The PDK used here is IHP SG13G2 with a modified .lib file: the timing, capacitance and power values were changed, while the .lef, .gds and wire RC files are unchanged. All results below are for the modified .lib, and differ from what the original PDK gives.

<file path="src/rtl/register_pkg.sv">
// Shared defaults for the storage register: data width and reset value.
package register_pkg;

  localparam int unsigned      DEFAULT_WIDTH       = 32;
  localparam logic [31:0]      DEFAULT_RESET_VALUE = '0;

endpackage

</file>
<file path="src/rtl/register.sv">
// Single-word storage register with write enable, async reset and an
// AND-gated read port that drives zero when not enabled (OR-bus friendly).
module register
  import register_pkg::*;
#(
  parameter int unsigned          WIDTH       = DEFAULT_WIDTH,
  parameter logic [WIDTH-1:0]     RESET_VALUE = WIDTH'(DEFAULT_RESET_VALUE)
) (
  input  logic             clk,
  input  logic             rst,
  input  logic             oe,
  input  logic             we,
  input  logic [WIDTH-1:0] in,
  output logic [WIDTH-1:0] out
);

  logic [WIDTH-1:0] data_q;
  logic [WIDTH-1:0] data_d;

  // The mux keeps `in` out of the path entirely while we is low.
  always_comb begin
    data_d = data_q;
    if (we) data_d = in;
  end

  always_ff @(posedge clk or posedge rst) begin
    if (rst) data_q <= RESET_VALUE;
    else     data_q <= data_d;
  end

  assign out = data_q & {WIDTH{oe}};

endmodule

</file>
<file path="config.mk">
export PLATFORM = ihp-sg13g2
export DESIGN_NAME = register
export DESIGN_NICKNAME = d
export VERILOG_FILES = /design/src/rtl/register_pkg.sv /design/src/rtl/register.sv
export SDC_FILE = /design/constraint.sdc
export NUM_CORES = 1
export LEC_CHECK = 0
export BUFFER_PORTS_ARGS = -buffer_cell sg13g2_buf_2
export CAP_MARGIN = 20
export CORE_MARGIN = 17
export CORE_UTILIZATION = 48
export CTS_CLUSTER_DIAMETER = 120
export CTS_CLUSTER_SIZE = 7
export DETAILED_ROUTE_END_ITERATION = 12
export LIB_FILES = /design/modified/sg13g2_stdcell_typ_1p20V_25C.lib
export PLACE_DENSITY_LB_ADDON = 0.12
export SLEW_MARGIN = 20
export SYNTH_ARGS = -nofsm -noshare
export SYNTH_HDL_FRONTEND = slang
export SYNTH_SLANG_ARGS = --single-unit
</file>
<file path="constraint.sdc">
create_clock -name clk -period 0.9 [get_ports clk]
set_input_delay 0.27 -clock clk [delete_from_list [all_inputs] [get_ports clk]]
set_output_delay 0.27 -clock clk [all_outputs]
set_load 0.02 [all_outputs]
</file>
<file path="ihp-sg13g2_excerpts/config.mk">
# From ihp-sg13g2/config.mk (excerpt)
# A value set with ?= is a default, which the design's own settings replace.
export DONT_USE_CELLS += \
sg13g2_lgcp_1 \
sg13g2_sighold \
sg13g2_slgcp_1 \
sg13g2_dfrbp_2
export IO_PLACER_V ?= Metal2
export IO_PLACER_H ?= Metal3
export CORE_MARGIN ?= 17.5
export PLACE_DENSITY ?= 0.65
export MIN_ROUTING_LAYER    ?= Metal2
export MAX_ROUTING_LAYER    ?= Metal5
</file>
<file path="ihp-sg13g2_excerpts/tech.lef">
# From ihp-sg13g2/lef/sg13g2_tech.lef (excerpt)
LAYER Metal1
  TYPE ROUTING ;
  DIRECTION HORIZONTAL ;
  PITCH 0.42 ;
  WIDTH 0.16 ;
END Metal1
LAYER Metal2
  TYPE ROUTING ;
  DIRECTION VERTICAL ;
  PITCH 0.48 ;
  WIDTH 0.20 ;
END Metal2
LAYER Metal3
  TYPE ROUTING ;
  DIRECTION HORIZONTAL ;
  PITCH 0.42 ;
  WIDTH 0.20 ;
END Metal3
LAYER Metal4
  TYPE ROUTING ;
  DIRECTION VERTICAL ;
  PITCH 0.48 ;
  WIDTH 0.20 ;
END Metal4
LAYER Metal5
  TYPE ROUTING ;
  DIRECTION HORIZONTAL ;
  PITCH 0.42 ;
  WIDTH 0.20 ;
END Metal5
# From ihp-sg13g2/lef/sg13g2_stdcell.lef (excerpt)
SITE CoreSite
  CLASS CORE ;
  SIZE 0.48 BY 3.78 ;
END CoreSite
</file>
<file path="ihp-sg13g2_excerpts/setRC.tcl">
# From ihp-sg13g2/setRC.tcl (excerpt)
# Resistance in kohm and capacitance in pF, per um of wire. Final timing uses extracted values instead.
set_layer_rc -layer Metal2 -resistance 2.53519E-03 -capacitance 1.69121E-04
set_layer_rc -layer Metal3 -resistance 1.54329E-03 -capacitance 1.82832E-04
set_layer_rc -layer Metal4 -resistance 6.31424E-04 -capacitance 1.66454E-04
set_layer_rc -layer Metal5 -resistance 6.84051E-04 -capacitance 8.57431E-05
set_wire_rc -signal -resistance 2.07259E-03 -capacitance 1.73072E-04
set_wire_rc -clock -resistance 2.48603E-03 -capacitance 1.44812E-04
</file>
<file path="ihp-sg13g2_excerpts/modified/cells.lib">
/* modified .lib (not the original values) */
/* An excerpt, not the whole library; the values are the modified ones that the flow read. Cells:
   for some kinds of gate, the type with the most total area after synthesis (run 1). It also covers
   part of the worst setup path after synthesis (run 1). Delay tables are given for some arcs of
   that path, cut to the rows and columns near its slews and loads. The other tables are samples,
   cut to their first index points. Other cells, attributes and tables are omitted. */
/* /design/modified/sg13g2_stdcell_typ_1p20V_25C.lib (modified) */
library (sg13g2_stdcell_typ_1p20V_25C) {
  delay_model : table_lookup;
  capacitive_load_unit (1,pf);
  leakage_power_unit : "1pW";
  time_unit : "1ns";
  voltage_unit : "1V";
  input_threshold_pct_fall : 50;
  input_threshold_pct_rise : 50;
  nom_voltage : 1.2;
  output_threshold_pct_fall : 50;
  output_threshold_pct_rise : 50;
  slew_lower_threshold_pct_fall : 20;
  slew_lower_threshold_pct_rise : 20;
  slew_upper_threshold_pct_fall : 80;
  slew_upper_threshold_pct_rise : 80;
  power_lut_template (POWER_7x7ds1) {
    variable_1 : input_transition_time;
    variable_2 : total_output_net_capacitance;
  }
  lu_table_template (TIMING_DELAY_7x7ds1) {
    variable_1 : input_net_transition;
    variable_2 : total_output_net_capacitance;
  }
  power_lut_template (passive_POWER_7x1ds1) {
    variable_1 : input_transition_time;
  }
  cell (sg13g2_and2_1) {
    area : 9.072;
    cell_leakage_power : 118.345;
    pin (X) {
      direction : "output";
      function : "(A*B)";
      timing () {
        related_pin : "A";
        timing_sense : positive_unate;
        timing_type : combinational;
        cell_rise (TIMING_DELAY_7x7ds1) {
          index_1 ("0.0186, 0.0966");
          index_2 ("0.001, 0.0234");
          values ( \
            "0.0596677, 0.121574", \
            "0.0886385, 0.151421" \
          );
        }
      }
      internal_power () {
        related_pin : "B";
        rise_power (POWER_7x7ds1) {
          index_1 ("0.0186, 0.0966");
          index_2 ("0.001, 0.0234");
          values ( \
            "0.00921768, 0.00969244", \
            "0.00892687, 0.00935186" \
          );
        }
      }
    }
    pin (A) {
      direction : "input";
      capacitance : 0.00254256;
    }
    pin (B) {
      direction : "input";
      capacitance : 0.00253612;
    }
  }
  cell (sg13g2_buf_1) {
    area : 7.2576;
    pin (X) {
      direction : "output";
      function : "A";
      timing () {
        related_pin : "A";
        timing_sense : positive_unate;
        timing_type : combinational;
        cell_rise (TIMING_DELAY_7x7ds1) {
          index_1 ("0.0186, 0.0966");
          index_2 ("0.001, 0.0234, 0.039, 0.0648");
          values ( \
            "0.0367787, 0.0853331, 0.117579, 0.170806", \
            "0.061401, 0.110429, 0.142727, 0.195871" \
          );
        }
      }
    }
    pin (A) {
      direction : "input";
      capacitance : 0.00285187;
    }
  }
  cell (sg13g2_buf_16) {
    area : 45.36;
    cell_leakage_power : 1066.75;
    pin (X) {
      direction : "output";
      function : "A";
    }
    pin (A) {
      direction : "input";
      capacitance : 0.0214829;
    }
  }
  cell (sg13g2_dfrbpq_1) {
    area : 48.9888;
    cell_leakage_power : 398.202;
    pin (Q) {
      direction : "output";
      function : "IQ";
      timing () {
        related_pin : "CLK";
        timing_sense : non_unate;
        timing_type : rising_edge;
        cell_rise (TIMING_DELAY_7x7ds1) {
          index_1 ("0.0186, 0.0966, 0.174");
          index_2 ("0.001, 0.0234");
          values ( \
            "0.103166, 0.146227", \
            "0.127963, 0.171403", \
            "0.144904, 0.188265" \
          );
        }
      }
    }
    pin (CLK) {
      direction : "input";
      capacitance : 0.00312974;
      internal_power () {
        rise_power (passive_POWER_7x1ds1) {
          index_1 ("0.0186, 0.0966, 0.174");
          values ( \
            "0.00983165, 0.00948784, 0.00951134" \
          );
        }
      }
    }
    pin (D) {
      direction : "input";
      capacitance : 0.00160417;
    }
    pin (RESET_B) {
      direction : "input";
      capacitance : 0.00574793;
    }
    ff (IQ,IQN) {
      clear : "RESET_B'";
      clocked_on : "CLK";
      next_state : "D";
    }
  }
  cell (sg13g2_inv_1) {
    area : 5.4432;
    cell_leakage_power : 55.4428;
    pin (Y) {
      direction : "output";
      function : "!(A)";
      timing () {
        related_pin : "A";
        timing_sense : negative_unate;
        timing_type : combinational;
        cell_rise (TIMING_DELAY_7x7ds1) {
          index_1 ("0.0186, 0.0966, 0.174");
          index_2 ("0.001, 0.0234, 0.039");
          values ( \
            "0.0119275, 0.0492402, 0.0743195", \
            "0.0231034, 0.0738798, 0.0999584", \
            "0.0286864, 0.0933974, 0.122517" \
          );
        }
      }
    }
    pin (A) {
      direction : "input";
      capacitance : 0.00352696;
    }
  }
  cell (sg13g2_mux2_1) {
    area : 18.144;
    cell_leakage_power : 280.826;
    pin (X) {
      direction : "output";
      function : "(!S*A0)+(S*A1)";
      timing () {
        related_pin : "A0";
        timing_sense : positive_unate;
        timing_type : combinational;
        cell_rise (TIMING_DELAY_7x7ds1) {
          index_1 ("0.0186, 0.0966, 0.174");
          index_2 ("0.001, 0.0234, 0.039");
          values ( \
            "0.0738744, 0.139909, 0.181417", \
            "0.107082, 0.173428, 0.215026", \
            "0.12968, 0.196861, 0.238592" \
          );
        }
      }
      internal_power () {
        related_pin : "S";
        rise_power (POWER_7x7ds1) {
          index_1 ("0.0186, 0.0966, 0.174");
          index_2 ("0.001, 0.0234, 0.039");
          values ( \
            "0.0061722, 0.00643101, 0.00644971", \
            "0.00611009, 0.00635578, 0.00639549", \
            "0.00608888, 0.00628642, 0.0063283" \
          );
        }
      }
    }
    pin (A0) {
      direction : "input";
      capacitance : 0.00319763;
    }
    pin (A1) {
      direction : "input";
      capacitance : 0.0033173;
    }
    pin (S) {
      direction : "input";
      capacitance : 0.00580786;
    }
  }
}
</file>
Results with the modified .lib:
Use of the excerpt's cells after synthesis (run 1):

Instances and area
* dfrbpq_1: count 32, area of all instances 1567.6 sq um
* mux2_1: count 30, area of all instances 544.3 sq um
* and2_1: count 32, area of all instances 290.3 sq um
* buf_16: count 4, area of all instances 181.4 sq um
* buf_1: count 1, area of all instances 7.3 sq um
* inv_1: count 1, area of all instances 5.4 sq um
* other types (2): count 4, area of all instances 58.1 sq um
* total: count 104, area of all instances 2654.5 sq um

Worst setup path after synthesis (run 1), arc by arc:

Ideal clock, no wire load.

* path kind: input port to output port
* arrival at the input port: 0.2700 ns

Arc by arc
* buf_1: arc A to X, edges rise to rise, input slew 0.0000 ns, output load 0.0254 pF, arc delay 0.0836 ns, arrival at the output 0.3536 ns
* and2_1: arc A to X, edges rise to rise, input slew 0.0827 ns, output load 0.0200 pF, arc delay 0.1366 ns, arrival at the output 0.4902 ns

* data arrival time: 0.4902 ns
* required time: 0.6300 ns
* path slack: 0.1398 ns

Results with the modified .lib:
==> run_results.csv, run 1 <==
group,metric,value,unit
floorplanning,tap_cells,0,
timing,fin_crit_sh,97.1,%
synthesis,synth_cells,104,
synthesis,synth.largest_area_cell,"dfrbpq_1",
drt,vias,979,
floorplanning,dieArea,11700,um^2
place,post-dp-hpwl,4030,um
layout,finalNetCount,230,
clock_tree,cts_num_sinks,32,
timing,hold_viol,0,
drt,via_per_inst,5.10,
critical_path,cpMaxStageDelayCell,"and2_1",
synthesis,ys_warn_count,1,
floorplanning,ios,68,
clock_tree,cts_max_path_buffers,2,
synthesis,synth-seq-cells,32,
drt,wire_per_inst,25.4,um
drt,postRouteAntennaNets,0,
synthesis,synth-main-ff-cell,"dfrbpq_1",
critical_path,cp.required,0.63,ns
floorplanning,die_x,108,um
layout,layout-drive-gt1-share,45.8,%
synthesis,synth-xor-area-share,0,%
global_route,grt_start_max_net_pins,9,
synthesis,yosys.area_share.simple,10.9,%
critical_path,critPathLaunchType,"primary input",
place,place.gp.congestion,0.532,
synthesis,synth_comb_area_leader,"multiplexers",
critical_path,crit_chain,"buf_4 > buf_8 > buf_8 > and2_1 > buf_2",
drt,wirelength,4880,um
synthesis,ys_seq_area_share,59.1,%
job,drv_cap,0,
synthesis,synth_area,2650,um^2
clock_tree,path_clk_slew,0.03,ns
critical_path,slowest_delay,0.08,ns
layout,num_antenna_cells,0,
timing,setup_slack,0.0264,ns
floorplanning,start_util,50.0,%
synthesis,synth_compound_area_share,0,%
place,preCtsSetupSlack,0.00370,ns
clock_tree,hold_buffers,0,
timing,final.min_clock_period,0.874,ns
synthesis,ys_types,8,
drt,dr.pass1.iters,4,
floorplanning,fp-row-count,19,
timing,tns,0,ns
place,port_buffers,67,
synthesis,synthTopCellsByCount,"32 x and2_1, 32 x dfrbpq_1, 30 x mux2_1",
global_route,antenna_found_initial,0,
synthesis,synth_top_area_share,59.1,%
layout,largest_reg_flops,32,
global_route,grt_pass1_vias,1168,
critical_path,worstSetupPathType,"primary input to output pin",
critical_path,cp_max_fo,8,
clock_tree,cts_tree,"built",
critical_path,arrival,0.60,ns
clock_tree,cts_root_buf,"buf_4",
layout,syn2layout_area_growth,30.5,%
timing,max_freq,1140,MHz
synthesis,synthMuxAreaShare,22.0,%
clock_tree,clock_latency,0.16,ns
floorplanning,die_h,108,um
timing,slew_headroom,92.8,%
synthesis,syn-num-nets,140,
timing,rsz0062_at_grt,"no",
timing,drv_fanout,0,
layout,largestRegisters,"data_q x32",
critical_path,critPathCaptureType,"output pin",
power,max-vdd-ir-drop,3930,uV
power,power_density,876,nW/um^2
timing,tightest_slew,0.180,ns
timing,fin_skew,0,ns
floorplanning,core,5310,um^2
global_route,grt_overflow,0,
critical_path,crit_top_cell,"buf_8",
clock_tree,h-tree-depth,3,
layout,n_fill_cell,277,
power,leakagePower,138,nW
critical_path,path_buf_inv,4,
synthesis,syn_area_per_cell,25.5,um^2
drt,remaining_drc_errors,0,
clock_tree,cts_inserted_buffers,9,
run_status,status,"finished, final reports clean",
timing,finalSetupViolations,0,
global_route,grt_pass1_wl,7690,um
timing,drv_slew,0,
critical_path,crit_family,"buffers and inverters",
hold_path,hp-class,"register to register",
synthesis,synth_area_leaders,"dfrbpq_1 59%, mux2_1 21%, and2_1 11%, buf_16 6.8%, mux2_2 1.5%",
global_route,grt_usage,6.12,%
drt,drtIter0Drc,46,
layout,top_register,"data_q",
-- final timing paths --
check                                start          to  slack (ns)  cells after the start
worst max-delay path                    oe     out[14]        0.03                      5
worst max register to register  data_q[12]  data_q[12]        0.58                      1
worst min register to register  data_q[27]  data_q[27]        0.24                      1
worst min-delay path            data_q[27]  data_q[27]        0.24                      1
max in group asynchronous              rst   data_q[8]        0.36                      3
min in group asynchronous              rst  data_q[18]        0.33                      2
-- cells by family (layout without fill, tap and decap cells) --
group / Yosys count / count (layout)
muxes: 32 / 32
DFF: 32 / 32
and+or+nand+nor: 32 / 32
buffers and inverters: 8 / 96
-- power breakdown --
part / total (W) / switching [W] / internal, W
registers: 0.00187 / 0.0000448 / 0.00182
logic: 0.000432 / 0.000194 / 0.000238
clock network: 0.000731 / 0.000343 / 0.000388
-- cell usage in the layout, fill, tap and decap left out --
cell type,Yosys,routed
buf_4,0,10
and2_1,32,32
mux2_2,2,2
inv_1,1,1
buf_2,2,68
mux2_1,30,30
buf_8,0,8
dfrbpq_1,32,32
buf_1,1,9
-- cell type report --
cell class | instances | area, um^2 | area share (%)
Clock buffer | 9 | 131 | 3.77
Inverter | 1 | 5.44 | 0.157
Multi-Input combinational cell | 64 | 875 | 25.2
Sequential cell | 32 | 1570 | 45.3
Timing Repair Buffer | 86 | 885 | 25.6
-- routing by layer --
metal | wire length (um) | GRT usage (%) | part of all wire [%] | vias up
Metal5 | 0 | 0 | 0 | -
Metal4 | 0 | 0 | 0 | 0
Metal3 | 2250 | 9.83 | 46 | 0
Metal2 | 2630 | 15.4 | 54 | 426
Metal1 | - | - | - | 553
-- stage by stage --
step / hold slack [ns] / std cells / instance area, um^2 / util (%) / power [W]
2_1_floorplan: 0.224 / 104 / 2650 / - / 0.00213
3_3_place_gp: 0.230 / 182 / 3320 / 62.5 / 0.00230
3_5_place_dp: 0.233 / 182 / 3320 / 62.5 / 0.00232
4_1_cts: 0.238 / 191 / 3450 / 65.1 / 0.00306
5_1_grt: 0.244 / 192 / 3460 / 65.2 / 0.00315
6_report: 0.236 / 192 / 3460 / 65.2 / 0.00303
-- timing repair --
action / in CTS / in global routing
endpoints found under the setup margin: 1 / 1
pin swaps: 0 / 0
setup buffers: 0 / 1
endpoints found under the hold margin: 0 / 0
gates cloned: 0 / 0
gates resized for setup: 1 / 0
(Power assumes the default switching activity.)
==> inputs of run 2 (changes only) <==
Settings changed: CORE_UTILIZATION 48 to 50, CTS_BUF_LIST set to sg13g2_buf_4.
Results with the modified .lib:
==> run_results.csv, run 2 (same netlist as run 1, synthesis figures left out) <==
group,metric,value,unit
run_status,status,"finished, final reports clean",
clock_tree,h-tree-depth,3,
power,seqPwrFrac,61.9,%
timing,hold_ws,0.234,ns
layout,largest_reg_flops,32,
power,clkPwrFrac,24.1,%
hold_path,hp-class,"register to register",
critical_path,cp.required,0.63,ns
layout,top_register,"data_q",
floorplanning,die_h,107,um
power,power.internal,0.00244,W
layout,finalNetCount,225,
layout,largestRegisters,"data_q x32",
clock_tree,hold_buffers,0,
layout,fin_util,68.8,%
global_route,grt_usage,6.43,%
drt,postRouteAntennaNets,0,
layout,layout-drive-gt1-share,47.6,%
layout,syn2layout_area_growth,27.9,%
floorplanning,ios,68,
timing,max_freq,1140,MHz
floorplanning,fp-row-count,18,
timing,hold_viol,0,
critical_path,critPathLaunchType,"primary input",
power,sw_frac_of_total,19.2,%
timing,tns,0,ns
clock_tree,cts_inserted_buffers,9,
timing,final.min_clock_period,0.876,ns
layout,num_antenna_cells,0,
drt,vias,975,
critical_path,critPathCaptureType,"output pin",
place,placed_cell_area,3260,um^2
clock_tree,path_clk_slew,0.03,ns
job,drv_cap,0,
drt,wire_per_inst,27.0,um
critical_path,cp_max_fo,8,
critical_path,worstSetupPathType,"primary input to output pin",
clock_tree,cts_root_buf,"buf_4",
floorplanning,core,4930,um^2
power,leakagePower,121,nW
floorplanning,dieArea,11400,um^2
floorplanning,start_util,53.8,%
timing,tightest_slew,0.131,ns
clock_tree,cts_num_sinks,32,
clock_tree,cts_resized,0,
power,pwr-share-comb,14.0,%
clock_tree,clock_latency,0.16,ns
timing,fin_crit_sh,97.4,%
clock_tree,cts_tree,"built",
global_route,busiest_layer,"Metal2",
place,place.gp.congestion,0.532,
drt,wirelength,5050,um
power,power_density,889,nW/um^2
layout,final_common_cell,"buf_2",
floorplanning,tap_cells,0,
timing,fin_skew,0,ns
global_route,grt_overflow,0,
timing,setup_slack,0.0237,ns
place,port_buffers,67,
power,max-vdd-ir-drop,6240,uV
timing,drv_slew,0,
place,preCtsSetupSlack,0.00882,ns
layout,mostFrequentLayoutCells,"72 x buf_2, 32 x and2_1, 32 x dfrbpq_1",
global_route,antenna_found_initial,0,
critical_path,arrival,0.61,ns
clock_tree,cts_max_path_buffers,2,
floorplanning,die_x,107,um
clock_tree,cts_setup_buffers,0,
global_route,metal3_usage,9.97,%
timing,drv_fanout,0,
power,switching_power,0.000579,W
layout,final_area,3390,um^2
global_route,grt_start_max_net_pins,9,
timing,finalSetupViolations,0,
timing,rsz0062_at_grt,"no",
drt,remaining_drc_errors,0,
drt,drtIter0Drc,30,
timing,slew_headroom,94.8,%
layout,n_fill_cell,236,
place,post-dp-hpwl,4140,um
global_route,grt_pass1_vias,1122,
drt,dr.pass1.iters,4,
drt,via_per_inst,5.21,
global_route,grt_use_metal2,16.5,%
global_route,grt.metal4_usage,0,%
global_route,grt_pass1_wl,7560,um
==> run 2: changes by cell type in the layout (fill, tap and decap cells not counted) <==
cell,change
buf_1,-6
buf_4,-1
buf_8,-2
buf_2,+4
==> run 2: path summary, 6_finish.rpt <==
path / end / slack, ns / startpoint / cells past startpoint
worst max register to register: data_q[11] / 0.58 / data_q[11] / 1
min in group asynchronous: data_q[30] / 0.34 / rst / 2
max in group asynchronous: data_q[5] / 0.41 / rst / 3
worst max-delay path: out[25] / 0.02 / oe / 5
worst min register to register: data_q[6] / 0.23 / data_q[6] / 1
worst min-delay path: data_q[6] / 0.23 / data_q[6] / 1
==> run 2: worst max-delay path, stage by stage <==
cell and delay (ns):
buf_2 0.06, buf_8 0.06, buf_2 0.06, and2_1 0.08, buf_2 0.07
==> run 2: cell type report <==
class                      count  area [um^2]  share of cell area, %
sequential                    32         1570                   46.2
timing repair buffer          81          816                   24.1
clock buffer                   9          131                   3.85
multi-input combinational     64          875                   25.8
inverter                       1         5.44                  0.160
==> run 2: per-stage QoR <==
step	power (W)	instances
after floorplan	0.00213	104
after global placement	0.00229	178
after detailed placement	0.00231	178
after CTS	0.00304	187
after global routing	0.00313	187
final	0.00302	187
==> run 2: power groups by stage <==
stage,logic (W),clock network [W],registers (W)
6_report,0.000422,0.000728,0.00187
5_1_grt,0.000454,0.000791,0.00188
4_1_cts,0.000428,0.000739,0.00187
3_5_place_dp,0.000426,0,0.00188
3_3_place_gp,0.000418,0,0.00188
2_1_floorplan,0.000263,0,0.00186
==> run 2: metal layers <==
layer,vias up,wire (um)
Metal1,535,-
Metal2,434,2920
Metal3,6,2110
Metal4,0,15
Metal5,-,0
